**config.mk**
```make
export PLATFORM = asap7
export DESIGN_NAME = parity_frame_tx
export DESIGN_NICKNAME = d
export VERILOG_FILES = /design/src/rtl/parity_frame_tx.sv
export SDC_FILE = /design/constraint.sdc
export NUM_CORES = 1
export LEC_CHECK = 0
export ABC_AREA = 1
export BUFFER_PORTS_ARGS = -buffer_cell BUFx2_ASAP7_75t_R
export CELL_PAD_IN_SITES_DETAIL_PLACEMENT = 0
export CELL_PAD_IN_SITES_GLOBAL_PLACEMENT = 1
export CORE_UTILIZATION = 45
export CORNER = BC
export CTS_CLUSTER_DIAMETER = 40
export DETAILED_ROUTE_END_ITERATION = 8
export GPL_TIMING_DRIVEN = 0
export HOLD_SLACK_MARGIN = 3.0
export PLACE_DENSITY_LB_ADDON = 0.1
export SETUP_SLACK_MARGIN = 20.0
export SLEW_MARGIN = 30
export SYNTH_ARGS = -nofsm -noshare
export SYNTH_HDL_FRONTEND = slang
export SYNTH_SLANG_ARGS = --single-unit
export TNS_END_PERCENT = 5
```
**constraint.sdc**
```tcl
# times in ps, capacitances in fF
create_clock -name clk -period 339 [get_ports clk]
set_clock_uncertainty 20 [all_clocks]
set_input_delay 67.8 -clock clk [delete_from_list [all_inputs] [get_ports clk]]
set_output_delay 67.8 -clock clk [all_outputs]
set_load 1 [all_outputs]
```
**src/rtl/parity_frame_tx.sv**
```systemverilog
// Serial frame transmitter: start bit, DATA_W data bits LSB first, parity bit, stop bit.
// Flags a one-cycle mismatch when the supplied even parity disagrees with the data word.
module parity_frame_tx #(
  parameter int DATA_W       = 3,
  parameter int CLKS_PER_BIT = 4
) (
  input  logic              clk,
  input  logic              rst,
  input  logic              in_valid,
  output logic              in_ready,
  input  logic [DATA_W-1:0] data,
  input  logic              even_p,
  output logic              tx,
  output logic              busy,
  output logic              frame_done,
  output logic              par_mismatch
);

  localparam int CNT_W = (CLKS_PER_BIT > 1) ? $clog2(CLKS_PER_BIT) : 1;
  localparam int BIT_W = (DATA_W > 1) ? $clog2(DATA_W) : 1;
  localparam logic [CNT_W-1:0] LAST_CNT = CNT_W'(CLKS_PER_BIT - 1);
  localparam logic [BIT_W-1:0] LAST_BIT = BIT_W'(DATA_W - 1);

  typedef enum logic [2:0] {
    IDLE   = 3'd0,
    START  = 3'd1,
    DATA   = 3'd2,
    PARITY = 3'd3,
    STOP   = 3'd4
  } state_e;

  function automatic logic even_parity(input logic [DATA_W-1:0] d);
    return ^d;
  endfunction

  state_e              state_r, state_n_s;
  logic [CNT_W-1:0]    cnt_r, cnt_n_s;
  logic [BIT_W-1:0]    bit_r, bit_n_s;
  logic [DATA_W-1:0]   shift_r, shift_n_s;
  logic                par_r, par_n_s;
  logic                accept_s;
  logic                wrap_s;
  logic                tx_n_s;
  logic                done_n_s;

  assign accept_s = in_valid && in_ready;
  assign wrap_s   = (cnt_r == LAST_CNT);

  // Next-state, counters, shift register and the next value of every registered output
  always_comb begin
    state_n_s = state_r;
    cnt_n_s   = cnt_r;
    bit_n_s   = bit_r;
    shift_n_s = shift_r;
    par_n_s   = par_r;
    case (state_r)
      IDLE: begin
        if (accept_s) begin
          state_n_s = START;
          cnt_n_s   = {CNT_W{1'b0}};
          bit_n_s   = {BIT_W{1'b0}};
          shift_n_s = data;
          par_n_s   = even_p;
        end else begin
          state_n_s = IDLE;
        end
      end
      START, PARITY, STOP: begin
        if (wrap_s) begin
          cnt_n_s = {CNT_W{1'b0}};
          if (state_r == START) begin
            state_n_s = DATA;
          end else if (state_r == PARITY) begin
            state_n_s = STOP;
          end else begin
            state_n_s = IDLE;
          end
        end else begin
          cnt_n_s = cnt_r + CNT_W'(1);
        end
      end
      DATA: begin
        if (wrap_s) begin
          cnt_n_s   = {CNT_W{1'b0}};
          shift_n_s = shift_r >> 1;
          if (bit_r == LAST_BIT) begin
            state_n_s = PARITY;
          end else begin
            bit_n_s = bit_r + BIT_W'(1);
          end
        end else begin
          cnt_n_s = cnt_r + CNT_W'(1);
        end
      end
      default: begin
        state_n_s = IDLE;
        cnt_n_s   = {CNT_W{1'b0}};
        bit_n_s   = {BIT_W{1'b0}};
        shift_n_s = {DATA_W{1'b0}};
        par_n_s   = 1'b0;
      end
    endcase

    // Outputs are computed from the next state so that the registered line tracks the state
    case (state_n_s)
      START:   tx_n_s = 1'b0;
      DATA:    tx_n_s = shift_n_s[0];
      PARITY:  tx_n_s = par_n_s;
      default: tx_n_s = 1'b1;
    endcase
    done_n_s = (state_n_s == STOP) && (cnt_n_s == LAST_CNT);
  end

  // State, datapath and registered output flops with synchronous reset
  always_ff @(posedge clk) begin
    if (rst) begin
      state_r      <= IDLE;
      cnt_r        <= {CNT_W{1'b0}};
      bit_r        <= {BIT_W{1'b0}};
      shift_r      <= {DATA_W{1'b0}};
      par_r        <= 1'b0;
      tx           <= 1'b1;
      in_ready     <= 1'b1;
      busy         <= 1'b0;
      frame_done   <= 1'b0;
      par_mismatch <= 1'b0;
    end else begin
      state_r      <= state_n_s;
      cnt_r        <= cnt_n_s;
      bit_r        <= bit_n_s;
      shift_r      <= shift_n_s;
      par_r        <= par_n_s;
      tx           <= tx_n_s;
      in_ready     <= (state_n_s == IDLE);
      busy         <= (state_n_s != IDLE);
      frame_done   <= done_n_s;
      par_mismatch <= accept_s && (even_parity(data) != even_p);
    end
  end

endmodule
```
**asap7_excerpts/config.mk**
```make
# Excerpt of asap7/config.mk
# A value set with ?= is a default, which the design's own settings replace.
export DONT_USE_CELLS          = *x1p*_ASAP7* *xp*_ASAP7*
export DONT_USE_CELLS          += SDF* ICG*
export PLACE_DENSITY ?= 0.60
export MIN_ROUTING_LAYER       ?= M2
export MIN_CLK_ROUTING_LAYER   ?= M4
export MAX_ROUTING_LAYER       ?= M7
```
**asap7_excerpts/tech.lef**
```lef
# Excerpt of asap7/lef/asap7_tech_1x_201209.lef
LAYER M2
  TYPE ROUTING ;
  DIRECTION HORIZONTAL ;
  WIDTH 0.018 ;
  PITCH 0.045 0.036 ;
END M2
LAYER M3
  TYPE ROUTING ;
  DIRECTION VERTICAL ;
  PITCH 0.036 ;
  WIDTH 0.018 ;
END M3
LAYER M4
  TYPE ROUTING ;
  DIRECTION HORIZONTAL ;
  PITCH 0.048 ;
  WIDTH 0.024 ;
END M4
LAYER M5
  TYPE ROUTING ;
  DIRECTION VERTICAL ;
  PITCH 0.048 ;
  WIDTH 0.024 ;
END M5
LAYER M6
  TYPE ROUTING ;
  DIRECTION HORIZONTAL ;
  PITCH 0.064 ;
  WIDTH 0.032 ;
END M6
LAYER M7
  TYPE ROUTING ;
  DIRECTION VERTICAL ;
  PITCH 0.064 ;
  WIDTH 0.032 ;
  TYPE ROUTING ;
  DIRECTION VERTICAL ;
END M7
# Excerpt of asap7/lef/asap7sc7p5t_28_R_1x_220121a.lef
SITE asap7sc7p5t
  CLASS CORE ;
  SIZE 0.054 BY 0.270 ;
END asap7sc7p5t
```
**asap7_excerpts/setRC.tcl**
```tcl
# Excerpt of asap7/setRC.tcl
# Resistance in kohm and capacitance in fF, per um of wire. Final timing uses extracted values instead.
set_layer_rc -layer M2 -resistance 4.62311E-02 -capacitance 1.84542E-01
set_layer_rc -layer M3 -resistance 3.63251E-02 -capacitance 1.53955E-01
set_layer_rc -layer M4 -resistance 2.03083E-02 -capacitance 1.89434E-01
set_layer_rc -layer M5 -resistance 1.93005E-02 -capacitance 1.71593E-01
set_layer_rc -layer M6 -resistance 1.18619E-02 -capacitance 1.76146E-01
set_layer_rc -layer M7 -resistance 1.25311E-02 -capacitance 1.47030E-01
set_wire_rc -signal -resistance 3.23151E-02 -capacitance 1.73323E-01
set_wire_rc -clock -resistance 5.13971E-02 -capacitance 1.44549E-01
```
**asap7_excerpts/cells.lib**
```liberty
/* An excerpt, not the whole library; the values are those that the flow read. Cells: for some kinds
   of gate, the type with the most total area after synthesis (run 1). It also covers part of the
   worst setup path after layout (run 1). Delay tables are given for some arcs of that path, cut to
   the rows and columns near its slews and loads. Where several tables fit an arc's edges, the
   slowest sets its delay; tables that set no delay on this path are left out. Units and nominal
   conditions, the same in each file, are given once. Everything else is left out. */
/* asap7/lib/NLDM/asap7sc7p5t_INVBUF_RVT_FF_nldm_220122.lib.gz */
library (asap7sc7p5t_INVBUF_RVT_FF_nldm_211120) {
  delay_model : table_lookup;
  capacitive_load_unit (1,ff);
  leakage_power_unit : "1pW";
  time_unit : "1ps";
  voltage_unit : "1V";
  nom_temperature : 0;
  nom_voltage : 0.77;
  operating_conditions (PVT_0P77V_0C) {
    process : 1;
    temperature : 0;
    voltage : 0.77;
  }
  lu_table_template (delay_template_7x7_x1) {
    variable_1 : input_net_transition;
    variable_2 : total_output_net_capacitance;
  }
  cell (BUFx12f_ASAP7_75t_R) {
    area : 0.26244;
    pin (Y) {
      direction : output;
      function : "A";
      timing () {
        related_pin : "A";
        timing_sense : positive_unate;
        timing_type : combinational;
        cell_rise (delay_template_7x7_x1) {
          index_1 ("5, 10, 20, 40");
          index_2 ("5.76, 11.52, 23.04");
          values ( \
            "11.7695, 13.6289, 16.8438", \
            "13.2901, 15.1454, 18.3575", \
            "15.7783, 17.655, 20.8807", \
            "19.1883, 21.0962, 24.3763" \
          );
        }
      }
    }
    pin (A) {
      direction : input;
      capacitance : 2.60175;
    }
  }
  cell (INVx2_ASAP7_75t_R) {
    area : 0.05832;
    pin (Y) {
      direction : output;
      function : "!A";
      timing () {
        related_pin : "A";
        timing_sense : negative_unate;
        timing_type : combinational;
        cell_rise (delay_template_7x7_x1) {
          index_1 ("20, 40");
          index_2 ("2.88, 5.76");
          values ( \
            "11.2629, 15.8389", \
            "14.9511, 21.1601" \
          );
        }
      }
    }
    pin (A) {
      direction : input;
      capacitance : 1.32045;
    }
  }
}
/* asap7/lib/NLDM/asap7sc7p5t_OA_RVT_FF_nldm_211120.lib.gz */
library (asap7sc7p5t_OA_RVT_FF_nldm_211120) {
  lu_table_template (delay_template_7x7_x1) {
    variable_1 : input_net_transition;
    variable_2 : total_output_net_capacitance;
  }
  cell (OAI21x1_ASAP7_75t_R) {
    area : 0.11664;
    leakage_power () {
      value : 91.5746;
    }
    pin (Y) {
      direction : output;
      function : "(!A1 * !A2) + (!B)";
      timing () {
        related_pin : "B";
        timing_sense : negative_unate;
        timing_type : combinational;
        when : "(!A1 * A2)";
        cell_fall (delay_template_7x7_x1) {
          index_1 ("5, 10");
          index_2 ("1.44, 2.88");
          values ( \
            "7.94793, 10.8912", \
            "9.36725, 12.2977" \
          );
        }
      }
    }
    pin (A1) {
      direction : input;
      capacitance : 1.23921;
    }
    pin (A2) {
      direction : input;
      capacitance : 1.07892;
    }
    pin (B) {
      direction : input;
      capacitance : 1.37889;
    }
  }
}
/* asap7/lib/NLDM/asap7sc7p5t_SIMPLE_RVT_FF_nldm_211120.lib.gz */
library (asap7sc7p5t_SIMPLE_RVT_FF_nldm_250407) {
  lu_table_template (delay_template_7x7) {
    variable_1 : input_net_transition;
    variable_2 : total_output_net_capacitance;
  }
  cell (AND3x4_ASAP7_75t_R) {
    area : 0.20412;
    pin (Y) {
      direction : output;
      function : "(A * B * C)";
      timing () {
        related_pin : "A";
        timing_sense : positive_unate;
        timing_type : combinational;
        cell_rise (delay_template_7x7) {
          index_1 ("5, 10");
          index_2 ("2.88, 5.76, 11.52");
          values ( \
            "18.9065, 21.8589, 26.7602", \
            "20.2761, 23.2272, 28.1232" \
          );
        }
      }
    }
    pin (A) {
      direction : input;
      capacitance : 1.08526;
    }
    pin (B) {
      direction : input;
      capacitance : 1.04071;
    }
    pin (C) {
      direction : input;
      capacitance : 1.07619;
    }
  }
  cell (NOR2x1_ASAP7_75t_R) {
    area : 0.08748;
    cell_leakage_power : 45.8729;
    leakage_power () {
      value : 45.8729;
    }
    pin (Y) {
      direction : output;
      function : "(!A * !B)";
    }
    pin (A) {
      direction : input;
      capacitance : 1.08944;
    }
    pin (B) {
      direction : input;
      capacitance : 1.10419;
    }
  }
  cell (NOR2x2_ASAP7_75t_R) {
    area : 0.1458;
    pin (Y) {
      direction : output;
      function : "(!A * !B)";
      timing () {
        related_pin : "A";
        timing_sense : negative_unate;
        timing_type : combinational;
        cell_fall (delay_template_7x7) {
          index_1 ("40, 80, 160");
          index_2 ("5.76, 11.52, 23.04");
          values ( \
            "21.8272, 29.9906, 43.7167", \
            "28.4557, 39.1611, 55.9979", \
            "37.2894, 51.4539, 73.5418" \
          );
        }
      }
      timing () {
        related_pin : "B";
        timing_sense : negative_unate;
        timing_type : combinational;
        cell_rise (delay_template_7x7) {
          index_1 ("10, 20");
          index_2 ("1.44, 2.88");
          values ( \
            "7.48035, 9.57951", \
            "9.25752, 12.0381" \
          );
        }
      }
    }
    pin (A) {
      direction : input;
      capacitance : 2.10831;
    }
    pin (B) {
      direction : input;
      capacitance : 2.22658;
    }
  }
}
/* asap7/lib/NLDM/asap7sc7p5t_SEQ_RVT_FF_nldm_220123.lib */
library (asap7sc7p5t_SEQ_RVT_FF_nldm_220123) {
  lu_table_template (delay_template_7x7) {
    variable_1 : input_net_transition;
    variable_2 : total_output_net_capacitance;
  }
  cell (DFFHQNx1_ASAP7_75t_R) {
    area : 0.2916;
    leakage_power () {
      value : 150.698;
    }
    pin (QN) {
      direction : output;
      function : "IQN";
      timing () {
        related_pin : "CLK";
        timing_sense : non_unate;
        timing_type : rising_edge;
        cell_rise (delay_template_7x7) {
          index_1 ("20, 40");
          index_2 ("5.76, 11.52, 23.04");
          values ( \
            "55.7888, 71.7458, 102.15", \
            "59.4977, 75.4545, 105.863" \
          );
        }
      }
    }
    pin (CLK) {
      direction : input;
      capacitance : 0.52201;
    }
    pin (D) {
      direction : input;
      capacitance : 0.62135;
    }
    ff (IQN,IQNN) {
      clocked_on : "CLK";
      next_state : "!D";
    }
  }
}
```
; The excerpt's cells in the synthesized netlist (run 1)
[synth_cell_usage]
columns = cell, n, total_area_um2
row1 = DFFHQNx1, 16, 4.666
row2 = NOR2x1, 15, 1.312
row3 = OAI21x1, 10, 1.166
row4 = NOR2x2, 6, 0.875
row5 = INVx2, 6, 0.350
row6 = BUFx12f, 1, 0.262
row7 = AND3x4, 1, 0.204
row8 = types not in the excerpt (18), 63, 6.692
row9 = total, 118, 15.528

; Cell delays on the worst setup path of the routed design (run 1)
; Extracted parasitics: loads include the wires, and delays are computed at the effective capacitance, not at the whole load.
[layout_path_start]
path_kind = register to register
launch_clk_at_ps = 32.5
[layout_arcs]
columns = cell, arc, edges, wire_delay_in_ps, input_slew_ps, fanout, output_load_fF, arc_delay_ps
row1 = DFFHQNx1, CLK -> QN, rise -> rise, 0.0, 20.6, 5, 6.19, 56.9
row2 = NOR2x2, A -> Y, rise -> fall, 0.4, 45.5, 5, 7.58, 25.2
row3 = INVx2, A -> Y, fall -> rise, 0.2, 31.4, 3, 3.37, 14.2
row4 = OA21x2, A1 -> Y, rise -> rise, 0.1, 17.8, 1, 1.13, 18.9
row5 = AND3x4, A -> Y, rise -> rise, 0.1, 8.3, 1, 2.77, 19.6
row6 = BUFx12f, A -> Y, rise -> rise, 0.3, 10.4, 3, 4.89, 13.0
row7 = OAI21x1, B -> Y, rise -> fall, 0.5, 6.8, 1, 2.27, 10.1
row8 = NOR2x2, B -> Y, fall -> rise, 0.2, 16.0, 1, 0.69, 7.2
[layout_capture]
t_arrival_ps = 199.6
required_ps = 346.3
slack_ps = 146.7

==> flow_metrics.tcl, run 1 <==
set metrics [dict create \
    hold_viol 0 \
    port_buffers 10 \
    place_ws_ps 125 \
    wl_m2_um 89 \
    mostFrequentLayoutCells "DFFHQNx1, INVx1, NOR2x1" \
    tightest_slew_ps 45.5 \
    r2r_cells 7 \
    ys_ff_latch 16 \
    critPathArrivalTime_ps 200 \
    grt_remaining_overflow 0 \
    gr-usage-m4_pct 1.67 \
    vias 874 \
    clk_pin_slew_worst_paths_ps 22 \
    power_mw 0.168 \
    rr_endpoint "frame_done" \
    avgRoutedWirePerCell_um 1.21 \
    cap_viol_max_count 0 \
    grtUsageTotal_pct 4.92 \
    die_h_um 7.87 \
    grt_max_degree 10 \
    remaining_drc_errors 0 \
    crit_end "frame_done" \
    area_growth_pct 14.7 \
    h-tree-depth 1 \
    setup_viol 0 \
    drive_gt1_share_pct 38.6 \
    numCtsBuffers 3 \
    use_m3_pct 10.1 \
    wl_m4_um 12 \
    seq_area_frac_synth_pct 30.0 \
    nFillCells 197 \
    place_congestion 0.470 \
    ant_nets 0 \
    cts_setup_buffers 0 \
    power.static_leakage_nw 11.3 \
    fin_crit_sh_pct 56.7 \
    r2r-start "cnt_r[0]" \
    yosysWarningCount 1 \
    required_ps 346 \
    grt_pass1_wl_um 374 \
    worstSkewPairLatency_ps 33 \
    grt_pass1_vias 908 \
    cts_hold_buf 0 \
    ir_drop_mv 4.24 \
    dp_cells 170 \
    finalNonFillerCells 174 \
    drtIter0Drc 16 \
    drv_slew 0 \
    die_area_um2 62.0 \
    synth_cell_type_count 25 \
    initial_core_util_pct 47.0 \
    cts.sinks 16 \
    die_x_um 7.87 \
    cts-resized-gates 0 \
    fmax_mhz 5200 \
    hold_path_class "input pin to register" \
    period_needed_ps 192 \
    core_um2 33.1 \
    powerDensity_nw_per_um2 9450 \
    m3_length_um 101 \
    fin_setup_tns_ps 0 \
    reg2reg_slack_ps 147 \
    hpwl_um 181 \
    layout_commonest_cell "DFFHQNx1" \
    wl_um 211 \
    ctsLongestPathBuffers 2 \
    outcome "finished clean" \
    end_kind "register" \
    rows 21 \
    final_nets 140 \
    avgSynthCellArea_um2 0.132 \
    crit_type "register to register" \
    synth_cells 118 \
    regArea_um2 4.67 \
    via_per_inst 5.02 \
    startpoint_type "register" \
    slew_headroom_pct 85.8 \
    syn_area_um2 15.5 \
    critPathLaunch "cnt_r[0]" \
    cp_max_fo 5 \
    clockRootBuffer "BUFx2" \
    gr-max-usage-layer "M2" \
    worst_slack_ps 147 \
    first_pass_iters 2 \
    holdWs_ps 20.1 \
    num_io_pins 12 \
    multi_input_area_um2 8.86 \
    rsz0062_at_grt "false" \
    grt.m2_usage_pct 10.4 \
    synth_fp_nets 125 \
    tritoncts "done" \
    n_antenna_cell 0 \
]
-- sequential cells by signal, summed over array words and instances, names as in the netlist --
| name | flops |
|---|---|
| bit_r | 2 |
| busy | 1 |
| cnt_r | 2 |
| frame_done | 1 |
| in_ready | 1 |
| par_mismatch | 1 |
| par_r | 1 |
| shift_r | 3 |
| state_r | 3 |
| tx | 1 |
-- critical path: stages (launching register included) --
cell	delay, ps
DFFHQNx1	57
NOR2x2	25
INVx2	14
OA21x2	19
AND3x4	20
BUFx12f	13
OAI21x1	10
NOR2x2	7
-- area by class of cell --
| cell class | count | share of cell area [%] |
|---|---|---|
| tap | 42 | 6.87 |
| inverter | 23 | 6.63 |
| timing repair buffer | 10 | 4.09 |
| buffer | 5 | 4.58 |
| sequential | 16 | 26.2 |
| multi-input combinational | 74 | 49.8 |
| clock buffer | 4 | 1.88 |
-- power by group --
part	internal [mW]	switching (mW)	leakage, nW
Clock	0.0191	0.0239	0.217
Combinational	0.0191	0.0263	8.55
Sequential	0.0768	0.00324	2.56
-- cell usage after synthesis (all sizes together) --
cell / n / area [um2]
AND2: 3 / 0.262
AND3: 4 / 0.467
AO21: 2 / 0.190
AOI21: 7 / 0.816
AOI22: 1 / 0.146
BUF: 5 / 0.816
DFFHQN: 16 / 4.67
INV: 23 / 1.18
NAND2: 9 / 1.02
NAND3: 6 / 1.09
NOR2: 21 / 2.19
NOR3: 3 / 0.481
OA21: 3 / 0.306
OAI21: 10 / 1.17
OR2: 1 / 0.0875
XOR2: 4 / 0.642
-- kinds of logic after synthesis --
group	synth area share [%]
AOI/OAI and AO/OA	16.9
buffers and inverters	12.9
DFF	30.0
xor gates and xnor gates	4.13
and+or+nand+nor	36.1
-- metal layers --
| metal | vias to the layer above | share of wire (%) |
|---|---|---|
| M7 | - | 0 |
| M6 | 0 | 0 |
| M5 | 0 | 3.8 |
| M4 | 10 | 5.7 |
| M3 | 23 | 48 |
| M2 | 452 | 42 |
| M1 | 389 | - |
-- worst min path at each step --
| stage | end | cells past startpoint | from |
|---|---|---|---|
| 2_1_floorplan | shift_r[1] | 2 | shift_r[1] |
| 3_3_place_gp | shift_r[1] | 2 | shift_r[1] |
| 3_5_place_dp | shift_r[1] | 2 | shift_r[1] |
| 4_1_cts | bit_r[0] | 2 | rst |
| 5_1_grt | bit_r[0] | 2 | rst |
| 6_report | bit_r[0] | 2 | rst |
-- per-stage QoR --
stage / util [%] / area (um2)
global placement: 52.9 / 17.5
global route: 53.9 / 17.8
floorplan: - / 15.5
detailed placement: 52.9 / 17.5
finish: 53.9 / 17.8
CTS: 53.9 / 17.8
(Power assumes the default switching activity.)
==> run 2, diff against run 1 <==
--- a/config.mk
+++ b/config.mk
@@ -5,11 +5,11 @@
 export SDC_FILE = /design/constraint.sdc
 export NUM_CORES = 1
 export LEC_CHECK = 0
-export ABC_AREA = 1
+export ABC_AREA = 0
 export BUFFER_PORTS_ARGS = -buffer_cell BUFx2_ASAP7_75t_R
 export CELL_PAD_IN_SITES_DETAIL_PLACEMENT = 0
 export CELL_PAD_IN_SITES_GLOBAL_PLACEMENT = 1
-export CORE_UTILIZATION = 45
+export CORE_UTILIZATION = 40
 export CORNER = BC
 export CTS_CLUSTER_DIAMETER = 40
 export DETAILED_ROUTE_END_ITERATION = 8
==> constraint.sdc (replaced) <==
# times in ps, capacitances in fF
create_clock -name clk -period 170 [get_ports clk]
set_clock_uncertainty 20 [all_clocks]
set_input_delay 34 -clock clk [delete_from_list [all_inputs] [get_ports clk]]
set_output_delay 34 -clock clk [all_outputs]
set_load 1 [all_outputs]
==> run 2 against run 1 <==
Effect of this change: the run now ends with negative setup slack unresolved; sequential cell count unchanged; routed wire length up 4.3%; sequential power is 100% higher; total power up 94%; largest power group unchanged.
==> flow_metrics.tcl, run 2 <==
set metrics [dict create \
    mostFrequentLayoutCells "INVx1, DFFHQNx1, BUFx2" \
    synth_fp_nets 103 \
    area_growth_pct 28.8 \
    end_kind "register" \
    core_um2 29.7 \
    yosys.area.top_type "DFFHQNx1" \
    power.static_leakage_nw 11.0 \
    syn_area_um2 12.5 \
    critPathBufInv 1 \
    synth_cells 96 \
    ys_async_sr_fraction_pct 0 \
    tritoncts "done" \
    clk_pin_slew_worst_paths_ps 21 \
    grt_pass1_wl_um 371 \
    numCtsBuffers 3 \
    period_needed_ps 192 \
    drv_slew 0 \
    powerDensity_nw_per_um2 20300 \
    hold_path_class "input pin to register" \
    fin_crit_sh_pct 113 \
    grt_remaining_overflow 0 \
    via_per_inst 5.47 \
    vias 875 \
    setup_viol 12 \
    drtIter0Drc 19 \
    grt_max_degree 10 \
    critical-path-slowest-cell "DFFHQNx1" \
    h-tree-depth 1 \
    grt_pass1_vias 828 \
    critPathLaunch "cnt_r[0]" \
    required_ps 183 \
    fin_setup_tns_ps -129 \
    die_x_um 7.58 \
    wl_um 220 \
    num_io_pins 12 \
    seq_area_frac_synth_pct 37.4 \
    worstSkewPairLatency_ps 33 \
    multi_input_area_um2 6.90 \
    nFillCells 174 \
    cp_max_fo 7 \
    largestRegisters "shift_r: 3 flops, state_r: 3 flops" \
    outcome "finished, violations left" \
    cp_cell_sequence "BUFx6f, NOR2x2, OR3x1, OA211x2, OR4x1, OA222x2" \
    n_antenna_cell 0 \
    drive_gt1_share_pct 51.7 \
    ctsLongestPathBuffers 2 \
    power_mw 0.326 \
    slew_headroom_pct 90.4 \
    avgSynthCellArea_um2 0.130 \
    startpoint_type "register" \
    yosysMostFrequentCell "DFFHQNx1" \
    holdPathEnd "state_r[0]" \
    r2r_cells 6 \
    synthFlopType "DFFHQNx1" \
    ys_ff_latch 16 \
    hpwl_um 152 \
    cap_viol_max_count 0 \
    yosysTopAreaCellShare_pct 37.4 \
    cts.sinks 16 \
    fin_util_pct 54.0 \
    ant_nets 0 \
    slowest_delay_ps 42 \
    ir_drop_mv 8.50 \
    critical_path_depth 6 \
    rows 20 \
    critPathArrivalTime_ps 205 \
    critPathTopFamily "simple AND/OR/NAND/NOR gates" \
    clockRootBuffer "BUFx2" \
    holdWs_ps 4.03 \
    yosysWarningCount 1 \
    die_area_um2 57.5 \
    final_nets 128 \
    rsz0062_at_grt "true" \
    grtUsageTotal_pct 5.09 \
    hp-start "rst" \
    remaining_drc_errors 0 \
    regArea_um2 4.69 \
    reg2reg_slack_ps -22 \
    port_buffers 10 \
    violations "negative setup slack" \
    crit_type "register to register" \
    initial_core_util_pct 41.9 \
    worst_slack_ps -22.1 \
    die_h_um 7.58 \
    r2r-start "cnt_r[0]" \
    rr_endpoint "tx" \
    first_pass_iters 2 \
    place_congestion 0.488 \
    hold_viol 0 \
    synth_cell_type_count 32 \
    tightest_slew_ps 30.6 \
    synthTopCellsByArea "DFFHQNx1, INVx1, XNOR2x2, AND2x2, OR3x1" \
    whs_path_depth 3 \
    avgRoutedWirePerCell_um 1.38 \
    fmax_mhz 5200 \
    yosys-top-cells-count "DFFHQNx1, INVx1, AND2x2, OR3x1" \
]
==> run 2: layout make-up <==
class,count,share of cell area [%]
flip-flops and latches,16,29.2
clock buffers,4,2.09
plain buffers,4,3.27
well taps,40,7.27
inverters,17,5.18
multi-input cells,59,43.0
repair buffers,20,9.99
==> run 2: worst max-delay path by stage <==
stage / endpoint
CTS: busy
detailed placement: busy
global placement: busy
finish: tx
global route: busy
floorplan: tx
==> run 2: logic make-up after synthesis <==
family                 synth area share, %
AO/OA/AOI/OAI                         18.1
XOR/XNOR                              6.43
buffers and inverters                 9.36
flip-flops                            37.4
AND/OR/NAND/NOR                       28.7
==> run 2: power by group <==
group / internal, mW / switching, mW
clock network: 0.0381 / 0.0478
logic: 0.0418 / 0.0379
registers: 0.154 / 0.00585
total: 0.234 / 0.0915
==> run 2: stage by stage <==
stage / setup slack (ps) / std cells / instance area, um2
CTS: -21.7 / 160 / 16.0
global route: -24.8 / 160 / 16.1
global placement: -56.1 / 146 / 14.4
finish: -22.1 / 160 / 16.1
floorplan: -44.4 / 96 / 12.5
detailed placement: -54.3 / 146 / 14.4
==> run 2: per-layer routing <==
metal  track usage [%]  wire, um  part of all wire [%]
M5                2.47         9                   4.1
M2                10.8        90                    41
M6                   0         0                     0
M3                9.88       108                    49
M4                1.85        12                   5.5
M7                   0         0                     0
==> run 2: repair_timing <==
action	in CTS	in global routing
setup buffers	9	0
hold buffers	1	0
gates resized for setup	12	1
pin swaps	11	7
hold endpoints to repair	5	0
setup endpoints to repair	16	16
==> run 2: worst register-to-register path, delay by kind of cell (launching register included) <==
family / cells / stage delay, ps
flip-flops: 1 / 42
AND/OR/NAND/NOR: 3 / 63
AO/OA/AOI/OAI: 2 / 51
buffers and inverters: 1 / 18
==> run 3, diff against run 2 <==
--- a/config.mk
+++ b/config.mk
@@ -16,7 +16,6 @@
 export GPL_TIMING_DRIVEN = 0
 export HOLD_SLACK_MARGIN = 3.0
 export PLACE_DENSITY_LB_ADDON = 0.1
-export SETUP_SLACK_MARGIN = 20.0
 export SLEW_MARGIN = 30
 export SYNTH_ARGS = -nofsm -noshare
 export SYNTH_HDL_FRONTEND = slang
==> run 3 against run 2 <==
Effect of this change: the run still ends with negative setup slack unresolved; non-clock buffer count grew 1; critical endpoint unchanged; count of clock-buffer cells in the layout did not move; global-route usage about the same; clock power is 0.7% higher; final area is 0.82% higher; sequential power hardly changed; routed wire length unchanged.
==> flow_metrics.tcl, run 3 (synthesis results as in run 2) <==
set metrics [dict create \
    required_ps 183 \
    ant_nets 0 \
    rows 20 \
    wl_m2_um 87 \
    numCtsBuffers 3 \
    drive_gt1_share_pct 52.1 \
    worstSkewPairLatency_ps 33 \
    fin_crit_sh_pct 113 \
    worst_slack_ps -22.4 \
    end_kind "register" \
    remaining_drc_errors 0 \
    cp_max_fo 5 \
    die_x_um 7.58 \
    nFillCells 177 \
    finalNonFillerCells 161 \
    grt_remaining_overflow 0 \
    ir_drop_mv 8.50 \
    die_area_um2 57.5 \
    cap_viol_max_count 0 \
    ctsLongestPathBuffers 2 \
    grtUsageTotal_pct 5.12 \
    grt_pass1_vias 829 \
    via_per_inst 5.56 \
    place_congestion 0.488 \
    first_pass_iters 2 \
    grt_max_degree 10 \
    hold_viol 0 \
    largestRegisters "shift_r: 3 flops, state_r: 3 flops" \
    grt_pass1_wl_um 373 \
    port_buffers 10 \
    n_antenna_cell 0 \
    hpwl_um 152 \
    die_h_um 7.58 \
    r2r_cells 5 \
    powerDensity_nw_per_um2 20100 \
    drv_slew 0 \
    wl_um 220 \
    num_io_pins 12 \
    topRoutingLayerUsed "M5" \
    violations "negative setup slack" \
    clockRootBuffer "BUFx2" \
    core_um2 29.7 \
    tritoncts "done" \
    slew_headroom_pct 90.4 \
    final_nets 129 \
    period_needed_ps 192 \
    clk_pin_slew_worst_paths_ps 22 \
    vias 895 \
    power.static_leakage_nw 11.1 \
    cts.sinks 16 \
    dp_cells 146 \
    startpoint_type "register" \
    rsz0062_at_grt "true" \
    outcome "finished, violations left" \
    m3_length_um 107 \
    tightest_slew_ps 30.6 \
    crit_type "register to register" \
    critPathArrivalTime_ps 206 \
    drtIter0Drc 7 \
    avgRoutedWirePerCell_um 1.37 \
    initial_core_util_pct 41.9 \
    wl_m4_um 15 \
    fmax_mhz 5200 \
    final_area_um2 16.2 \
    area_growth_pct 29.8 \
    mostFrequentLayoutCells "INVx1, DFFHQNx1, BUFx2" \
    h-tree-depth 1 \
    whs_path_depth 3 \
    fin_setup_tns_ps -129 \
    place_area_um2 14.4 \
    hold_path_class "input pin to register" \
    setup_viol 12 \
]
==> run 3: cell types whose count changed in the layout (fill, tap and decap cells not counted) <==
cell	before	now
BUFx3	11	10
BUFx6f	3	4
BUFx2	13	14
==> run 3: worst paths after layout <==
path | start | end | slack (ps)
worst min-delay path | rst | state_r[0] | 4
worst min register to register | bit_r[0] | bit_r[1] | 26
worst max-delay path | state_r[0] | tx | -22
worst max register to register | state_r[0] | tx | -22
==> run 3: layer usage <==
layer	up-vias	global-route usage (%)
M1	373	-
M2	467	10.9
M3	42	9.88
M4	13	1.85
M5	0	2.47
M6	0	0
M7	-	0
==> run 3: layout make-up <==
| type | count | area [um2] | area share, % |
|---|---|---|---|
| multi-input combinational | 59 | 6.90 | 42.6 |
| sequential | 16 | 4.69 | 29.0 |
| timing repair buffer | 21 | 1.74 | 10.7 |
| tap | 40 | 1.17 | 7.21 |
| inverter | 17 | 0.831 | 5.14 |
| buffer | 4 | 0.525 | 3.24 |
| clock buffer | 4 | 0.335 | 2.07 |
==> run 3: power breakdown <==
| group | total [mW] | switching [mW] | internal [mW] |
|---|---|---|---|
| logic | 0.0793 | 0.0379 | 0.0414 |
| registers | 0.160 | 0.00587 | 0.154 |
| clock network | 0.0864 | 0.0483 | 0.0381 |
==> run 3: what timing repair did <==
item,CTS,global route
pin swaps,6,8
cloned,0,0
hold endpoints to repair,5,0
hold buffers,1,0
setup endpoints to repair,11,13
resized for setup,10,3
setup buffers,9,1
==> run 3: through the flow <==
step                util [%]  setup WS [ps]  power (mW)  hold slack, ps
detailed placement      48.3          -54.3       0.236            25.5
global route            54.4          -24.8       0.335            3.50
finish                  54.4          -22.4       0.326            3.54
global placement        48.3          -56.1       0.236            24.8
CTS                     53.5          -21.7       0.325            4.25
floorplan                  -          -44.4       0.223            23.8
==> run 3: critical path: stages (launching register included) <==
cell	delay, ps
DFFHQNx2	54
NAND2x2	9
OR4x2	30
OA211x2	30
OR4x1	27
OA222x2	21
